**src/rtl/afifo_rd_burst_engine.sv**
```systemverilog
// rtl/afifo_rd_burst_engine.sv - read-domain burst engine for the async FIFO
// Pops up to cmd_len words, streams them over a one-deep valid/ready slot and
// reports completion status plus a saturating empty-event counter.
module afifo_rd_burst_engine #(
  parameter int DATA_WIDTH     = 32,
  parameter int LEN_WIDTH      = 5,
  parameter int TIMEOUT_CYCLES = 64,
  parameter int STAT_WIDTH     = 16
) (
  input  logic                  rclk,
  input  logic                  rrst_n,
  input  logic                  rempty,
  input  logic [DATA_WIDTH-1:0] rdata,
  output logic                  rinc,
  input  logic                  cmd_valid,
  output logic                  cmd_ready,
  input  logic [LEN_WIDTH-1:0]  cmd_len,
  input  logic                  cmd_nb,
  output logic                  dout_valid,
  input  logic                  dout_ready,
  output logic [DATA_WIDTH-1:0] dout_data,
  output logic                  dout_last,
  output logic                  done,
  output logic [LEN_WIDTH-1:0]  done_count,
  output logic [1:0]            done_status,
  output logic [STAT_WIDTH-1:0] stat_empty_cnt
);

  typedef enum logic [1:0] {
    S_IDLE = 2'd0,
    S_READ = 2'd1,
    S_DONE = 2'd2
  } state_t;

  localparam logic [1:0] ST_OK      = 2'd0;
  localparam logic [1:0] ST_ABORT   = 2'd1;
  localparam logic [1:0] ST_TIMEOUT = 2'd2;
  localparam logic [1:0] ST_ZERO    = 2'd3;

  // tmo only has to reach TIMEOUT_CYCLES-1; the timeout exit fires there
  localparam int TMO_WIDTH = (TIMEOUT_CYCLES > 1) ? $clog2(TIMEOUT_CYCLES) : 1;
  localparam logic [TMO_WIDTH-1:0] TMO_LAST = TMO_WIDTH'(TIMEOUT_CYCLES - 1);

  state_t                state_q, state_nxt;
  logic [1:0]            status_q, status_nxt;
  logic [LEN_WIDTH-1:0]  len_q;
  logic                  nb_q;
  logic [LEN_WIDTH-1:0]  cnt_q;
  logic [TMO_WIDTH-1:0]  tmo_q;
  logic [LEN_WIDTH-1:0]  done_count_q;
  logic [1:0]            done_status_q;

  logic slot_free;
  logic cmd_fire;
  logic last_pop;
  logic empty_evt;

  assign slot_free = !dout_valid || dout_ready;
  assign cmd_fire  = cmd_valid && cmd_ready;
  assign last_pop  = rinc && (cnt_q == len_q - LEN_WIDTH'(1));
  // an empty READ cycle ends the command either immediately (nb) or at the timeout limit
  assign empty_evt = (state_q == S_READ) && rempty && (nb_q || (tmo_q == TMO_LAST));

  // State and pending-status register
  always_ff @(posedge rclk or negedge rrst_n) begin
    if (!rrst_n) begin
      state_q  <= S_IDLE;
      status_q <= ST_OK;
    end else begin
      state_q  <= state_nxt;
      status_q <= status_nxt;
    end
  end

  // Next-state and completion-status selection
  always_comb begin
    state_nxt  = state_q;
    status_nxt = status_q;
    case (state_q)
      S_IDLE: begin
        if (cmd_fire) begin
          if (cmd_len == '0) begin
            state_nxt  = S_DONE;
            status_nxt = ST_ZERO;
          end else begin
            state_nxt  = S_READ;
          end
        end
      end
      S_READ: begin
        // a pop and an empty flag are mutually exclusive, so the pop always wins
        if (last_pop) begin
          state_nxt  = S_DONE;
          status_nxt = ST_OK;
        end else if (rempty && nb_q) begin
          state_nxt  = S_DONE;
          status_nxt = ST_ABORT;
        end else if (rempty && (tmo_q == TMO_LAST)) begin
          state_nxt  = S_DONE;
          status_nxt = ST_TIMEOUT;
        end
      end
      S_DONE: begin
        if (slot_free) state_nxt = S_IDLE;
      end
      default: state_nxt = S_IDLE;
    endcase
  end

  // FSM-decoded strobes
  always_comb begin
    cmd_ready = (state_q == S_IDLE);
    rinc      = (state_q == S_READ) && !rempty && slot_free;
    done      = (state_q == S_DONE) && slot_free;
  end

  // Command latch, word counter and empty-cycle timer
  always_ff @(posedge rclk or negedge rrst_n) begin
    if (!rrst_n) begin
      len_q <= '0;
      nb_q  <= 1'b0;
      cnt_q <= '0;
      tmo_q <= '0;
    end else if (cmd_fire) begin
      len_q <= cmd_len;
      nb_q  <= cmd_nb;
      cnt_q <= '0;
      tmo_q <= '0;
    end else if (rinc) begin
      cnt_q <= cnt_q + LEN_WIDTH'(1);
      tmo_q <= '0;
    end else if ((state_q == S_READ) && rempty && !nb_q && (tmo_q != TMO_LAST)) begin
      tmo_q <= tmo_q + TMO_WIDTH'(1);
    end
  end

  // Single-register output slot
  always_ff @(posedge rclk or negedge rrst_n) begin
    if (!rrst_n) begin
      dout_valid <= 1'b0;
      dout_data  <= '0;
      dout_last  <= 1'b0;
    end else if (rinc) begin
      dout_valid <= 1'b1;
      dout_data  <= rdata;
      dout_last  <= (cnt_q == len_q - LEN_WIDTH'(1));
    end else if (dout_valid && dout_ready) begin
      dout_valid <= 1'b0;
      dout_last  <= 1'b0;
    end
  end

  // Hold the reported count/status from one done pulse to the next
  always_ff @(posedge rclk or negedge rrst_n) begin
    if (!rrst_n) begin
      done_count_q  <= '0;
      done_status_q <= ST_OK;
    end else if (done) begin
      done_count_q  <= cnt_q;
      done_status_q <= status_q;
    end
  end

  // Saturating count of abort and timeout events
  always_ff @(posedge rclk or negedge rrst_n) begin
    if (!rrst_n) begin
      stat_empty_cnt <= '0;
    end else if (empty_evt && (stat_empty_cnt != '1)) begin
      stat_empty_cnt <= stat_empty_cnt + STAT_WIDTH'(1);
    end
  end

  assign done_count  = done ? cnt_q    : done_count_q;
  assign done_status = done ? status_q : done_status_q;

endmodule
```
**config.mk**
```make
export PLATFORM = ihp-sg13g2
export DESIGN_NAME = afifo_rd_burst_engine
export DESIGN_NICKNAME = d
export VERILOG_FILES = /design/src/rtl/afifo_rd_burst_engine.sv
export SDC_FILE = /design/constraint.sdc
export NUM_CORES = 1
export LEC_CHECK = 0
export ABC_AREA = 1
export BUFFER_PORTS_ARGS = -buffer_cell sg13g2_buf_2
export CELL_PAD_IN_SITES_DETAIL_PLACEMENT = 0
export CELL_PAD_IN_SITES_GLOBAL_PLACEMENT = 1
export CORE_MARGIN = 24
export CORE_UTILIZATION = 42
export DETAILED_ROUTE_END_ITERATION = 16
export PLACE_DENSITY_LB_ADDON = 0.3
export SLEW_MARGIN = 20
export SYNTH_ARGS = -nofsm -noshare
export SYNTH_HDL_FRONTEND = slang
export SYNTH_SLANG_ARGS = --single-unit
```
**constraint.sdc**
```tcl
create_clock -name rclk -period 2.1 [get_ports rclk]
set_input_delay 0.42 -clock rclk [delete_from_list [all_inputs] [get_ports rclk]]
set_output_delay 0.42 -clock rclk [all_outputs]
set_load 0.03 [all_outputs]
```
==> metrics.cfg <==
[outcome]
run_status=complete, but fails checks
violations=max-fanout violations

[routing]
drc=0
detail-route-antenna-nets=0
vias=2689
drt_iter0_drc=140
wl_per_cell_um=26.75
wl_um=12620
viasPerCell=5.697
drt_first_pass_iters=4

[setup_path]
start_kind=register
cp_cell_sequence=nand2_2 -> nor3_2 -> nand4_1 -> nor3_2 -> nand3_1 -> nor2b_2 -> nand4_1 -> buf_2 -> nand2_2 -> buf_2 -> nand3_1 -> nand2_1
critPathMaxStageDelay_ns=0.23
r2r_end=stat_empty_cnt[13]$_DFFE_PN0P_
crit_slowest_cell=dfrbpq_1
end_kind=register
crit_end=stat_empty_cnt[13]$_DFFE_PN0P_
arrival_ns=2.06
cp-startpoint=stat_empty_cnt[0]$_DFFE_PN0P_
crit_required_ns=2.31
rr_startpoint=stat_empty_cnt[0]$_DFFE_PN0P_
r2r_slack_ns=0.25
path_max_fanout=8
r2r_cells=12
critPathKind=register to register

[floorplanning]
pin_count=103
die_x_um=171
initial_core_util_pct=44.13
coreArea_sq_um=14400
dieArea_sq_um=29240
row_count=31
die_h_um=171
nWellTaps=0

[sta]
rsz0062_at_grt=no
finalHoldViolCount=0
drv_fanout=1
fin_ws_ns=0.2478
fin_crit_sh_pct=88.20
worst_pin_slew_ns=0.2805
setup_viol=0
period_minus_slack_ns=1.852
max_freq_ghz=0.5399
report.final.slew_viol_count=0
finClkSkew_ns=0.004158
fin_tns_setup_ns=0
holdWs_ns=0.2701
relSlewSlack_pct=88.81

[yosys]
syn_area_per_cell_sq_um=19.14
synth-seq-cells=78
synth_area_leaders=dfrbpq_1 (60%), mux2_1 (11%), nand3_1 (5.3%)
yosys_warnings=1
synth_top_cell_by_area=dfrbpq_1
postSynthCellCount=332
synth_fp_nets=375
synth.yosys.seq_area_share_pct=60.14
yosysUniqueCellTypes=23
netlist.area_leader.share_pct=60.14
netlist_area_sq_um=6354

[global_routing]
grt_use_total_pct=5.893
overflow=0
antenna_found_initial=0
grt_first_pass_wirelength_um=19280
grt_max_degree=17
grt_pass1_vias=2920

[pwr]
finalPower_mw=5.404
ir_worst_vdd_v=0.007698
p_per_area_nw_per_um2=692.7
power.leakage_nw=459.3

[placement]
io_buffers=102
placed_cell_area_sq_um=7383
place_hpwl_um=10180
dp_cells=451
gp_congestion=0.5577
dp_slack_ns=0.1542

[layout]
area_growth_syn_to_layout_pct=22.79
stdcell_count=472
post-route-util_pct=54.18
drive_gt1_share_pct=27.33
nNetsFinal=515
diodes=0
design_area_sq_um=7802
fillCellCount=794

[clocking]
cts_made_buffers=17
root_buffer=buf_4
clkSinkCount=78
cts_resized=0
clock_latency_ns=0.33
htreeDepth=4
cts_tree=done
cts.clk_slew.worst_paths_ns=0.03
clk_path_buf_depth=2

[worst_hold_path]
min_path_type=input port to register
hold_path_depth=3

[flow_run]
drv_cap=0

## cell type report
cell class | count | area [sq um] | area share [%]
sequential | 78 | 3821 | 48.98
multi-input combinational | 211 | 2250 | 28.84
clock buffer | 17 | 391.9 | 5.023
timing repair buffer | 131 | 1149 | 14.72
inverter | 33 | 179.6 | 2.302
clock inverter | 2 | 10.89 | 0.1395
## metal layers
layer / vias up / track usage [%] / wire (um)
Metal1: 1459 / - / -
Metal2: 1220 / 13.50 / 6277
Metal3: 10 / 10.38 / 6252
Metal4: 0 / 0 / 94
Metal5: - / 0 / 0
## synthesized netlist by cell type
master and number:
dfrbpq_1 78, nor3_1 7, nand2_1 40, inv_1 33, nand3_1 37, buf_8 1
buf_1 7, nand2_2 2, xnor2_1 8, nor2b_2 1, nor2b_1 6, mux2_1 37
a22oi_1 1, a21oi_1 19, xor2_1 3, nand2b_1 2, o21ai_1 15, nand4_1 6
and3_1 2, nor3_2 3, nor2_1 21, nor4_1 1, buf_4 2
## repair_timing
| action | in CTS | in global routing |
|---|---|---|
| hold buffers | 0 | 0 |
| setup buffers | 0 | 2 |
| endpoints found under the setup margin | 0 | 8 |
## logic make-up after synthesis
family	after synthesis	synth area share [%]
multiplexers	37	10.57
AO/OA/AOI/OAI	35	5.025
buffers and inverters	43	4.455
XOR/XNOR	11	2.513
flip-flops	78	60.14
AND/OR/NAND/NOR	128	17.30
## where the power goes
group	internal (mW)	switching, mW	total [mW]
Combinational	0.635	0.920	1.55
Clock	0.576	0.371	0.948
Sequential	2.72	0.180	2.90
## layout by cell type, fill, tap and decap left out
| cell | n |
|---|---|
| mux2_1 | 37 |
| nor2_1 | 21 |
| nand3_1 | 37 |
| a21oi_1 | 19 |
| buf_8 | 16 |
| and3_1 | 2 |
| nor3_2 | 3 |
| nand2_2 | 2 |
| dfrbpq_1 | 78 |
| xor2_1 | 3 |
| xnor2_1 | 8 |
| a22oi_1 | 1 |
| buf_1 | 25 |
| buf_4 | 2 |
| nor2b_2 | 1 |
| nand2_1 | 40 |
| nand4_1 | 6 |
| buf_2 | 105 |
| nor3_1 | 7 |
| o21ai_1 | 15 |
| inv_1 | 35 |
| nor4_1 | 1 |
| nor2b_1 | 6 |
| nand2b_1 | 2 |
## registers in the layout, indices dropped and copies added (netlist names)
name            count
tmo_q               6
done_count_q        5
stat_empty_cnt     16
nb_q                1
status_q            2
state_q             2
dout_data          32
dout_valid          1
len_q               5
dout_last           1
cnt_q               5
done_status_q       2
## worst max-delay path, delay by kind of cell (launching register included)
family        cells  cell delay, ns
flops             1            0.23
buf+inv           2            0.27
simple gates     10            1.23
## worst min path at each step
stage / from / to / slack, ns
after floorplan: status_q[0]$_DFFE_PN0P_ / status_q[0]$_DFFE_PN0P_ / 0.27
after global routing: cmd_nb / nb_q$_DFFE_PN0P_ / 0.25
final: cmd_nb / nb_q$_DFFE_PN0P_ / 0.27
after detailed placement: status_q[0]$_DFFE_PN0P_ / status_q[0]$_DFFE_PN0P_ / 0.29
after global placement: done_count_q[2]$_DFF_PN0_ / done_count_q[2]$_DFF_PN0_ / 0.29
after CTS: cmd_nb / nb_q$_DFFE_PN0P_ / 0.26
No activity file was read; power rests on OpenSTA's default activity.
